### config.mk
export PLATFORM = ihp-sg13g2
export DESIGN_NAME = id_ex_pipeline_reg
export DESIGN_NICKNAME = d
export VERILOG_FILES = /design/src/rtl/id_ex_pipeline_reg.sv
export SDC_FILE = /design/constraint.sdc
export NUM_CORES = 1
export LEC_CHECK = 0
export ABC_AREA = 1
export BUFFER_PORTS_ARGS = -buffer_cell sg13g2_buf_2
export CAP_MARGIN = 20
export CORE_MARGIN = 22
export CORE_UTILIZATION = 35
export DETAILED_ROUTE_END_ITERATION = 12
export MAX_ROUTING_LAYER = Metal4
export SLEW_MARGIN = 0
export SYNTH_ARGS = -nofsm -noshare
export SYNTH_HDL_FRONTEND = slang
export SYNTH_SLANG_ARGS = --single-unit
### constraint.sdc
create_clock -name clk -period 0.8 [get_ports clk]
set_input_delay 0.04 -clock clk [delete_from_list [all_inputs] [get_ports clk]]
set_output_delay 0.04 -clock clk [all_outputs]
set_load 0.005 [all_outputs]
### src/rtl/id_ex_pipeline_reg.sv
// ID/EX pipeline register: holds decoded operands and control for EX, supports stall/flush and
// flags load-use hazards. Optional ID_EX_PERF_CNT_EN adds stall/bubble performance counters.
module id_ex_pipeline_reg #(
  parameter int unsigned XLEN       = 64,
  parameter int unsigned REG_ADDR_W = 5
) (
  input  logic                  clk,
  input  logic                  reset,
  input  logic                  stall,
  input  logic                  flush,
  input  logic                  id_valid,
  input  logic [XLEN-1:0]       id_pc,
  input  logic [XLEN-1:0]       id_rd1,
  input  logic [XLEN-1:0]       id_rd2,
  input  logic [XLEN-1:0]       id_imm,
  input  logic [REG_ADDR_W-1:0] id_rs1,
  input  logic [REG_ADDR_W-1:0] id_rs2,
  input  logic [REG_ADDR_W-1:0] id_rd,
  input  logic [3:0]            id_funct,
  input  logic [1:0]            id_aluop,
  input  logic [5:0]            id_ctrl,
  output logic                  ex_valid,
  output logic [XLEN-1:0]       ex_pc,
  output logic [XLEN-1:0]       ex_rd1,
  output logic [XLEN-1:0]       ex_rd2,
  output logic [XLEN-1:0]       ex_imm,
  output logic [REG_ADDR_W-1:0] ex_rs1,
  output logic [REG_ADDR_W-1:0] ex_rs2,
  output logic [REG_ADDR_W-1:0] ex_rd,
  output logic [3:0]            ex_funct,
  output logic [1:0]            ex_aluop,
  output logic [5:0]            ex_ctrl,
`ifdef ID_EX_PERF_CNT_EN
  output logic [31:0]           perf_stall_cnt,
  output logic [31:0]           perf_bubble_cnt,
`endif
  output logic                  hazard_stall
);

  // ctrl bit order: {Branch, MemRead, MemtoReg, MemWrite, ALUSrc, RegWrite}
  localparam int unsigned MEMREAD_BIT = 4;

  always_ff @(posedge clk or negedge reset) begin
    if (!reset) begin
      ex_valid <= 1'b0;
      ex_pc    <= '0;
      ex_rd1   <= '0;
      ex_rd2   <= '0;
      ex_imm   <= '0;
      ex_rs1   <= '0;
      ex_rs2   <= '0;
      ex_rd    <= '0;
      ex_funct <= '0;
      ex_aluop <= '0;
      ex_ctrl  <= '0;
    end else if (flush) begin
      ex_valid <= 1'b0;
      ex_pc    <= '0;
      ex_rd1   <= '0;
      ex_rd2   <= '0;
      ex_imm   <= '0;
      ex_rs1   <= '0;
      ex_rs2   <= '0;
      ex_rd    <= '0;
      ex_funct <= '0;
      ex_aluop <= '0;
      ex_ctrl  <= '0;
    end else if (!stall) begin
      ex_valid <= id_valid;
      ex_pc    <= id_pc;
      ex_rd1   <= id_rd1;
      ex_rd2   <= id_rd2;
      ex_imm   <= id_imm;
      ex_rs1   <= id_rs1;
      ex_rs2   <= id_rs2;
      ex_rd    <= id_rd;
      ex_funct <= id_funct;
      // An invalid ID slot becomes a bubble: no stray writes reach MEM/WB
      ex_aluop <= id_valid ? id_aluop : '0;
      ex_ctrl  <= id_valid ? id_ctrl  : '0;
    end
  end

  always_comb begin
    hazard_stall = ex_valid & ex_ctrl[MEMREAD_BIT] & (ex_rd != '0)
                 & ((ex_rd == id_rs1) | (ex_rd == id_rs2));
  end

`ifdef ID_EX_PERF_CNT_EN
  always_ff @(posedge clk or negedge reset) begin
    if (!reset) begin
      perf_stall_cnt  <= '0;
      perf_bubble_cnt <= '0;
    end else begin
      if (stall && !flush)
        perf_stall_cnt <= perf_stall_cnt + 32'd1;
      if (flush || (!stall && !id_valid))
        perf_bubble_cnt <= perf_bubble_cnt + 32'd1;
    end
  end
`endif

endmodule

==> flow_metrics.tcl, run 1 <==
set metrics [dict create \
    setup.worst_path.end_class "output port" \
    drt_first_pass_iters 5 \
    timing.reg2reg.worst_path_depth 2 \
    htree_num_levels 3 \
    worstReg2RegEnd "ex_rd1[39]$_DFFE_PN0P_" \
    finish.cell_count_without_fillers 2265 \
    critical_path.max_fanout 2 \
    startpoint "ex_rd[3]$_DFFE_PN0P_" \
    dpl.hpwl_um 52600 \
    fin_crit_ps 1090 \
    synth_compound_gate_area_share_pct 11.8 \
    multi_input_comb_area_um2 4930 \
    areaGrowthSynthToFinish_pct 58.1 \
    synth.net_count 1516 \
    fmax_mhz 917 \
    clk_transition_reported_paths_ps 30 \
    grt-ovfl-total 0 \
    synth.avg_cell_area_um2 17.9 \
    r2r_slack_ps 230 \
    floorplan.die.height_um 295 \
    max_slew.worst_pin.slew_ps 256 \
    period_share_pct 136 \
    timing.critical_path.arrival_ps 1050 \
    worst_vdd_drop_v 0.0176 \
    dpl.cell_count 1926 \
    antenna_cells 0 \
    critPathTopFamily "simple AND/OR/NAND/NOR gates" \
    top_level_ports 573 \
    synth_cell_types 18 \
    via_count 12400 \
    grtUsageTotal_pct 14.9 \
    die_w_um 295 \
    final_layout_size_suffix_gt1_share_pct 32.8 \
    fin_skew_ps 0 \
    antenna_violations_before_repair 0 \
    mappedNetlistArea_um2 22000 \
    std_cell_rows 66 \
    ys_seq_elements 284 \
    synth.mux.area_fraction_pct 0 \
    finalSetupTns_ps -346 \
    setup_viol 2 \
    slew-limit-headroom_pct 89.8 \
    drv.max_cap_violation_count 0 \
    drv_fanout 0 \
    ctsLongestPathBuffers 3 \
    endpoint "hazard_stall" \
    cts.sink_count 284 \
    critPathKind "register to output port" \
    worst_r2r_start "ex_rd1[39]$_DFFE_PN0P_" \
    core_region_area_um2 62400 \
    post_drt_via_cell_ratio 5.47 \
    layout.cells.most_common "sg13g2_buf_2" \
    wire_length_of_the_first_global_routing_pass_um 105000 \
    crit_top_cell "sg13g2_nor2b_1" \
    number_of_logic_stages_on_the_critical_path_including_buffering 7 \
    main_combinational_cell_family_by_area_after_synthesis "buffers and inverters" \
    gp_routability_congestion 0.807 \
    drt.antenna.violating_nets 0 \
    cp.buffers_inverters 2 \
    cts_root_buf "sg13g2_buf_8" \
    cts-buffers-inserted 45 \
    final_net_count 2550 \
    layout.cells.most_common_list "sg13g2_buf_2 (618), sg13g2_nand2_1 (288), sg13g2_inv_1 (284), sg13g2_o21ai_1 (284), sg13g2_dlygate4sd3_1 (283)" \
    crit_path_start_kind "register" \
    worst_path_max_delay_cell "sg13g2_dfrbpq_2" \
    hold_viol_final 0 \
    drc_violations_left 0 \
    cellPowerDensity_nw_per_um2 1050 \
    finalWirelength_um 74200 \
    fillCellCount 3070 \
    ys.warnings.count 1 \
    synth_cells 1228 \
    area_of_all_sequential_standard_cells_um2 13900 \
    rsz0062_at_grt "yes" \
    worst_stage_delay_on_the_critical_path_ps 210 \
    violations "setup timing" \
    synth_seq_area_share_pct 63.3 \
    final-max-slew-violation-count 0 \
    hold_slack_ps 94.5 \
    totalPowerFinal_mw 36.5 \
    initial_utilization_pct 35.2 \
    outcome "finished with violations" \
    tritoncts "built" \
    synth-simple-area-share_pct 10.1 \
    vias_in_the_first_global_route 13000 \
    synthXorXnorAreaFrac_pct 0.528 \
    timing.critical_path.cells "buf_8 -> xnor2_1 -> nand3_1 -> nor2b_1 -> nor2_1 -> nor2b_1 -> buf_2" \
    io_buffers 572 \
    well_tap_cells 0 \
    timing.critical_path.required_ps 760 \
    wire_per_inst_um 32.8 \
    largest_net_degree_at_the_start_of_global_routing 9 \
    min_path_type "input port to register" \
    post_layout_worst_setup_margin_ps -291 \
    die_area_um2 86800 \
    clk-insertion-delay-late_ps 300 \
    violation_count_after_the_first_detailed_route_iteration 889 \
    total_leakage_power_nw 2100 \
]
area by class of cell:
cell class	instances	share of cell area, %
Sequential cell	284	40.1
Multi-Input combinational cell	595	14.2
Clock buffer	49	5.83
Clock inverter	1	0.0313
Timing Repair Buffer	1050	35.3
Inverter	286	4.58
Yosys cell counts:
master | instances | area share [%]
sg13g2_nand2_1 | 288 | 9.5
sg13g2_inv_1 | 285 | 7.1
sg13g2_dfrbpq_1 | 284 | 63
sg13g2_o21ai_1 | 284 | 12
sg13g2_buf_2 | 27 | 1.1
sg13g2_buf_16 | 23 | 4.7
sg13g2_buf_8 | 9 | 0.97
sg13g2_nor2_1 | 6 | 0.20
sg13g2_xnor2_1 | 5 | 0.33
sg13g2_buf_4 | 4 | 0.26
sg13g2_nor2b_1 | 3 | 0.12
sg13g2_xor2_1 | 3 | 0.20
sg13g2_nand3_1 | 2 | 0.083
sg13g2_a21oi_1 | 1 | 0.041
sg13g2_inv_16 | 1 | 0.16
sg13g2_nor2_2 | 1 | 0.050
sg13g2_nor2b_2 | 1 | 0.058
sg13g2_nor4_1 | 1 | 0.050
power breakdown:
group	total, mW	switching, mW	internal [mW]
clock network	12.3	4.24	8.07
registers	20.5	0.311	20.2
logic	3.75	1.64	2.11
total	36.5	6.19	30.3
stage by stage:
step | worst slack (ps) | utilization, % | instance area (µm²)
floorplan | 166 | - | 22000
global placement | -57.7 | 44.8 | 27900
detailed placement | -224 | 44.8 | 28000
CTS | -254 | 55.5 | 34600
global route | -368 | 55.7 | 34700
finish | -291 | 55.7 | 34700
layer usage:
metal	wire length, µm	GRT usage (%)
Metal2	35100	24.7
Metal5	0	-
Metal3	35700	18.4
Metal4	3410	0.668
tightest hold or removal path, delay by kind of cell:
kind / cells / cell delay, ps
compound gates: 1 / 60
buf+inv: 2 / 190
simple gates: 1 / 70
cells by family (layout without fill, tap and decap cells):
group / Yosys count / count (layout)
buf+inv: 349 / 1386
simple gates: 302 / 302
compound gates: 285 / 285
flops: 284 / 284
xor+xnor: 8 / 8
how the worst min path moves through the flow:
stage,cells after the start,startpoint,to
global placement,3,id_imm[38],ex_imm[38]$_DFFE_PN0P_
detailed placement,3,id_rd1[3],ex_rd1[3]$_DFFE_PN0P_
finish,4,id_valid,ex_ctrl[3]$_DFFE_PN0P_
floorplan,0,reset,ex_aluop[0]$_DFFE_PN0P_
CTS,5,stall,ex_rd1[1]$_DFFE_PN0P_
global route,4,id_valid,ex_ctrl[5]$_DFFE_PN0P_
state kept, by name, indices dropped and copies added (netlist names):
register / count
ex_imm: 64
ex_pc: 64
ex_rd1: 64
ex_rd2: 64
ex_ctrl: 6
ex_rd: 5
ex_rs1: 5
ex_rs2: 5
ex_funct: 4
ex_aluop: 2
ex_valid: 1
timing repair:
| item | 4_1_cts | 5_1_grt |
|---|---|---|
| resized for setup | 5 | 10 |
| endpoints found under the setup margin | 1 | 2 |
| pin swaps | 0 | 6 |
| hold buffers | 283 | 0 |
| endpoints found under the hold margin | 283 | 0 |
| setup buffers | 3 | 4 |
(Power assumes the default switching activity.)
==> inputs of run 2 (changes only) <==
- CORE_ASPECT_RATIO: unset -> 1.5
- clock period: 0.8 -> 0.9 ns (I/O delays scaled with it)
==> flow_metrics.tcl, run 2 (same netlist as run 1, synthesis figures left out) <==
set metrics [dict create \
    outcome "finished with violations" \
    violations "setup timing" \
    final_net_count 2533 \
    initial_utilization_pct 35.1 \
    core_region_area_um2 62600 \
    io_buffers 572 \
    placedInstanceArea_um2 27800 \
    violation_count_after_the_first_detailed_route_iteration 878 \
    areaGrowthSynthToFinish_pct 58.0 \
    cts_root_buf "sg13g2_buf_16" \
    layout.cells.most_common "sg13g2_buf_2" \
    antenna_cells 0 \
    max_slew.worst_pin.slew_ps 269 \
    setup.worst_path.end_class "output port" \
    fin_skew_ps 0 \
    via_count 12500 \
    layout.cells.most_common_list "sg13g2_buf_2 (609), sg13g2_nand2_1 (288), sg13g2_inv_1 (284), sg13g2_o21ai_1 (284), sg13g2_dlygate4sd3_1 (284)" \
    ctsLongestPathBuffers 3 \
    vias_in_the_first_global_route 13200 \
    metal2_length_um 33800 \
    worstReg2RegEnd "ex_ctrl[4]$_DFFE_PN0P_" \
    timing.critical_path.required_ps 850 \
    dpl.hpwl_um 53900 \
    std_cell_rows 81 \
    fin_crit_ps 1030 \
    final-max-slew-violation-count 0 \
    die_area_um2 87200 \
    largest_net_degree_at_the_start_of_global_routing 9 \
    critical_path.max_fanout 4 \
    gp_routability_congestion 0.880 \
    period_share_pct 115 \
    final_layout_size_suffix_gt1_share_pct 32.4 \
    post_layout_worst_setup_margin_ps -132 \
    startpoint "ex_rd[3]$_DFFE_PN0P_" \
    power_switching_share_pct 17.1 \
    grtUsageTotal_pct 16.0 \
    route.metal3.wl_um 40300 \
    clk-insertion-delay-late_ps 270 \
    cellPowerDensity_nw_per_um2 963 \
    wire_per_inst_um 34.6 \
    dp_slack_ps -176 \
    drv_fanout 0 \
    worst_path_max_delay_cell "sg13g2_dfrbpq_2" \
    wire_length_of_the_first_global_routing_pass_um 111000 \
    internal_power_mw 27.7 \
    combinational_power_share_pct 10.1 \
    tritoncts "built" \
    drt_first_pass_iters 5 \
    total_leakage_power_nw 2130 \
    finalSetupTns_ps -132 \
    worst_vdd_drop_v 0.0259 \
    switching_power_mw 5.73 \
    timing.critical_path.arrival_ps 990 \
    rsz0062_at_grt "yes" \
    top_layer_used "Metal4" \
    dr_wl_metal4_um 3720 \
    seq_power_share_pct 54.5 \
    slew-limit-headroom_pct 89.3 \
    min_path_type "input port to async pin" \
    die_w_um 249 \
    clk_transition_reported_paths_ps 20 \
    drv.max_cap_violation_count 0 \
    dpl.cell_count 1909 \
    grt-ovfl-total 0 \
    totalPowerFinal_mw 33.4 \
    fmax_mhz 969 \
    cp.buffers_inverters 2 \
    finalWirelength_um 77900 \
    setup_viol 1 \
    antenna_violations_before_repair 0 \
    htree_num_levels 3 \
    cts-buffers-inserted 45 \
    finish.cell_count_without_fillers 2248 \
    drt.antenna.violating_nets 0 \
    timing.reg2reg.worst_path_depth 3 \
    timing.critical_path.cells "inv_2 -> nand2_1 -> nand2_1 -> nor2_1 -> nor2b_1 -> nor2_1 -> nor2b_1 -> buf_2" \
    top_level_ports 573 \
    worst_stage_delay_on_the_critical_path_ps 210 \
    worst_r2r_start "ex_ctrl[4]$_DFFE_PN0P_" \
    well_tap_cells 0 \
    critPathTopFamily "simple AND/OR/NAND/NOR gates" \
    drc_violations_left 0 \
    crit_path_start_kind "register" \
    hold_viol_final 0 \
    critPathKind "register to output port" \
    floorplan.die.height_um 351 \
    post_drt_via_cell_ratio 5.58 \
    power.share.clock_pct 35.5 \
    r2r_slack_ps 40 \
    cts.sink_count 284 \
    fin_area_um2 34700 \
]
-- run 2: power by group through the flow --
stage | Clock [mW] | Sequential [mW] | Combinational, mW
floorplan | 0 | 18.3 | 0.867
global placement | 0 | 18.3 | 2.39
detailed placement | 0 | 18.3 | 2.41
CTS | 11.9 | 18.2 | 3.22
global route | 12.4 | 18.2 | 3.58
finish | 11.9 | 18.2 | 3.36
-- run 2: stage by stage --
stage	util, %	hold slack [ps]
after detailed placement	44.4	212
final	55.4	81.4
after global routing	55.4	52.3
after CTS	55.4	60.3
after global placement	44.3	210
after floorplan	-	142
-- run 2: layout make-up --
cell class | instances | area [µm²]
clock inverters | 1 | 10.9
fillers | 3033 | 27900
flip-flops and latches | 284 | 13900
clock buffers | 49 | 2220
repair buffers | 1033 | 12100
multi-input cells | 595 | 4920
inverters | 286 | 1590
-- run 2: what timing repair did --
item / 4_1_cts / 5_1_grt
gates cloned: 0 / 0
setup buffers: 5 / 0
hold buffers: 284 / 0
hold endpoints to repair: 283 / 0
resized for setup: 6 / 1
pin swaps: 1 / 3
setup endpoints to repair: 1 / 2
-- run 2: how the worst max path moves through the flow --
stage	cells after the start	to
3_5_place_dp	8	ex_rd2[22]$_DFFE_PN0P_
6_report	8	hazard_stall
2_1_floorplan	6	ex_rd[3]$_DFFE_PN0P_
4_1_cts	6	hazard_stall
3_3_place_gp	7	ex_rd2[26]$_DFFE_PN0P_
5_1_grt	6	hazard_stall
-- run 2: metal layers --
layer	vias to the layer above	GRT usage [%]
Metal1	6002	-
Metal2	5994	25.2
Metal3	548	20.8
Metal4	0	0.643
Metal5	-	-
==> inputs of run 3 (changes only) <==
- ABC_AREA: 1 -> unset
==> flow_metrics.tcl, run 3 <==
set metrics [dict create \
    std_cell_rows 83 \
    clk-insertion-delay-late_ps 270 \
    period_share_pct 116 \
    grt-ovfl-total 0 \
    clk_transition_reported_paths_ps 30 \
    io_buffers 572 \
    synth_cells 1248 \
    placedInstanceArea_um2 29100 \
    die_area_um2 91600 \
    final_layout_size_suffix_gt1_share_pct 31.6 \
    violations "setup timing" \
    final_net_count 2582 \
    power.share.clock_pct 35.5 \
    synth_cell_types 18 \
    post_drt_via_cell_ratio 5.78 \
    fin_area_um2 36100 \
    synth_seq_area_share_pct 59.8 \
    gp_routability_congestion 0.838 \
    dpl.hpwl_um 55600 \
    core_region_area_um2 66000 \
    netlist_top_cells_area "sg13g2_dfrbpq_1 (60%), sg13g2_a21oi_1 (11%), sg13g2_nand2b_1 (11%)" \
    drt_first_pass_iters 7 \
    combinational_power_share_pct 10.5 \
    hold_slack_ps 50.2 \
    drv_fanout 0 \
    synth.avg_cell_area_um2 18.7 \
    worst_vdd_drop_v 0.0176 \
    final-max-slew-violation-count 0 \
    vias_in_the_first_global_route 14000 \
    internal_power_mw 27.8 \
    slew-limit-headroom_pct 89.8 \
    setup_viol 2 \
    ys.flop_type "sg13g2_dfrbpq_1" \
    outcome "finished with violations" \
    portion_of_synthesized_cell_area_occupied_by_the_leading_cell_type_pct 59.8 \
    ys_seq_elements 284 \
    synthTopCellsByCount "sg13g2_dfrbpq_1 (284), sg13g2_a21oi_1 (283), sg13g2_nand2_1 (281), sg13g2_nand2b_1 (276), sg13g2_buf_8 (56)" \
    initial_utilization_pct 35.3 \
    layout.cells.most_common_list "sg13g2_buf_2 (617), sg13g2_dlygate4sd3_1 (288), sg13g2_a21oi_1 (282)" \
    synth.net_count 1536 \
    setup.worst_path.end_class "output port" \
    fmax_mhz 957 \
    die_w_um 255 \
    antenna_violations_before_repair 0 \
    antenna_cells 0 \
    worst_path_max_delay_cell "sg13g2_dfrbpq_2" \
    worst_stage_delay_on_the_critical_path_ps 200 \
    drc_violations_left 0 \
    wire_length_of_the_first_global_routing_pass_um 113000 \
    hold_viol_final 0 \
    well_tap_cells 0 \
    cellPowerDensity_nw_per_um2 929 \
    htree_num_levels 3 \
    cts-buffers-inserted 45 \
    grtUsageTotal_pct 15.4 \
    cts_root_buf "sg13g2_buf_16" \
    violation_count_after_the_first_detailed_route_iteration 837 \
    post_layout_worst_setup_margin_ps -145 \
    seq_power_share_pct 54.0 \
    via_count 13300 \
    fin_skew_ps 0 \
    total_leakage_power_nw 2240 \
    critPathKind "register to output port" \
    timing.critical_path.required_ps 850 \
    timing.critical_path.arrival_ps 1000 \
    power_switching_share_pct 17.0 \
    largest_net_degree_at_the_start_of_global_routing 9 \
    fin_crit_ps 1050 \
    top_level_ports 573 \
    mappedNetlistArea_um2 23300 \
    finalWirelength_um 78600 \
    tritoncts "built" \
    switching_power_mw 5.71 \
    drv.max_cap_violation_count 0 \
    wire_per_inst_um 34.2 \
    synth.largest_area_cell "sg13g2_dfrbpq_1" \
    floorplan.die.height_um 360 \
    layout.cells.most_common "sg13g2_buf_2" \
    max_slew.worst_pin.slew_ps 255 \
    dpl.cell_count 1958 \
    critical_path.max_fanout 4 \
    areaGrowthSynthToFinish_pct 55.0 \
    finish.cell_count_without_fillers 2297 \
    timing.critical_path.cells "xor2_1 -> nor3_2 -> nand3_1 -> a21oi_1 -> buf_2" \
    rsz0062_at_grt "yes" \
    yosysMostFrequentCell "sg13g2_dfrbpq_1" \
    totalPowerFinal_mw 33.5 \
    ctsLongestPathBuffers 3 \
    cts.sink_count 284 \
    crit_path_start_kind "register" \
    drt.antenna.violating_nets 0 \
    min_path_type "input port to register" \
    ys.warnings.count 1 \
]
-- run 3: timing repair --
item                                   4_1_cts  5_1_grt
pin swaps                                    3        4
hold buffers                               287        3
gates resized for setup                      6        3
endpoints found under the hold margin      283        4
setup endpoints to repair                    1        4
setup buffers                                1        0
-- run 3: cell type report --
class / count / area, µm²
Fill cell: 3343 / 29900
Sequential cell: 284 / 13900
Timing Repair Buffer: 1095 / 12400
Multi-Input combinational cell: 868 / 7480
Clock buffer: 49 / 2220
Clock inverter: 1 / 10.9
-- run 3: kinds of logic (layout without fill, tap and decap cells) --
kind of cell,after synthesis,count (layout),synth area share [%]
flops,284,284,59.8
simple gates,573,573,20.2
buf+inv,96,1145,8.25
xor+xnor,10,10,0.624
compound gates,285,285,11.1
-- run 3: worst max-delay path: cells and delay by family, from the launching register on --
family | cells | cell delay, ps
XOR/XNOR | 1 | 130
flip-flops | 1 | 200
AND/OR/NAND/NOR | 2 | 190
buffers and inverters | 1 | 120
AO/OA/AOI/OAI | 1 | 100
-- run 3: worst paths after layout --
kind / from / to / slack (ps) / cells after the start
setup / recovery: ex_rd[4]$_DFFE_PN0P_ / hazard_stall / -150 / 5
hold / removal: stall / ex_rd1[24]$_DFFE_PN0P_ / 50 / 3
setup reg to reg: ex_rd[2]$_DFFE_PN0P_ / ex_rd[2]$_DFFE_PN0P_ / 70 / 3
hold reg to reg: ex_imm[62]$_DFFE_PN0P_ / ex_imm[62]$_DFFE_PN0P_ / 290 / 2
max in group asynchronous: reset / ex_rd1[14]$_DFFE_PN0P_ / 340 / 4
min in group asynchronous: reset / ex_pc[20]$_DFFE_PN0P_ / 120 / 2
-- run 3: metal layers --
layer / track usage (%) / up-vias / wire length (µm)
Metal1: - / 6389 / -
Metal2: 25.9 / 6327 / 37100
Metal3: 18.6 / 552 / 37700
Metal4: 0.817 / 0 / 3750
Metal5: - / - / 0
-- run 3: per-stage QoR --
| stage | setup TNS (ps) | utilization (%) | worst slack (ps) |
|---|---|---|---|
| 2_1_floorplan | 0 | - | 277 |
| 3_3_place_gp | 0 | 44.0 | 58.5 |
| 3_5_place_dp | -1080 | 44.1 | -72.9 |
| 4_1_cts | -230 | 54.6 | -230 |
| 5_1_grt | -300 | 54.7 | -300 |
| 6_report | -162 | 54.7 | -145 |
-- run 3: power by group through the flow --
stage | clock network (mW) | logic [mW] | registers, mW
detailed placement | 0 | 2.62 | 18.2
global placement | 0 | 2.57 | 18.2
floorplan | 0 | 1.13 | 18.2
finish | 11.9 | 3.53 | 18.1
CTS | 12.0 | 3.42 | 18.1
global route | 12.4 | 3.78 | 18.1
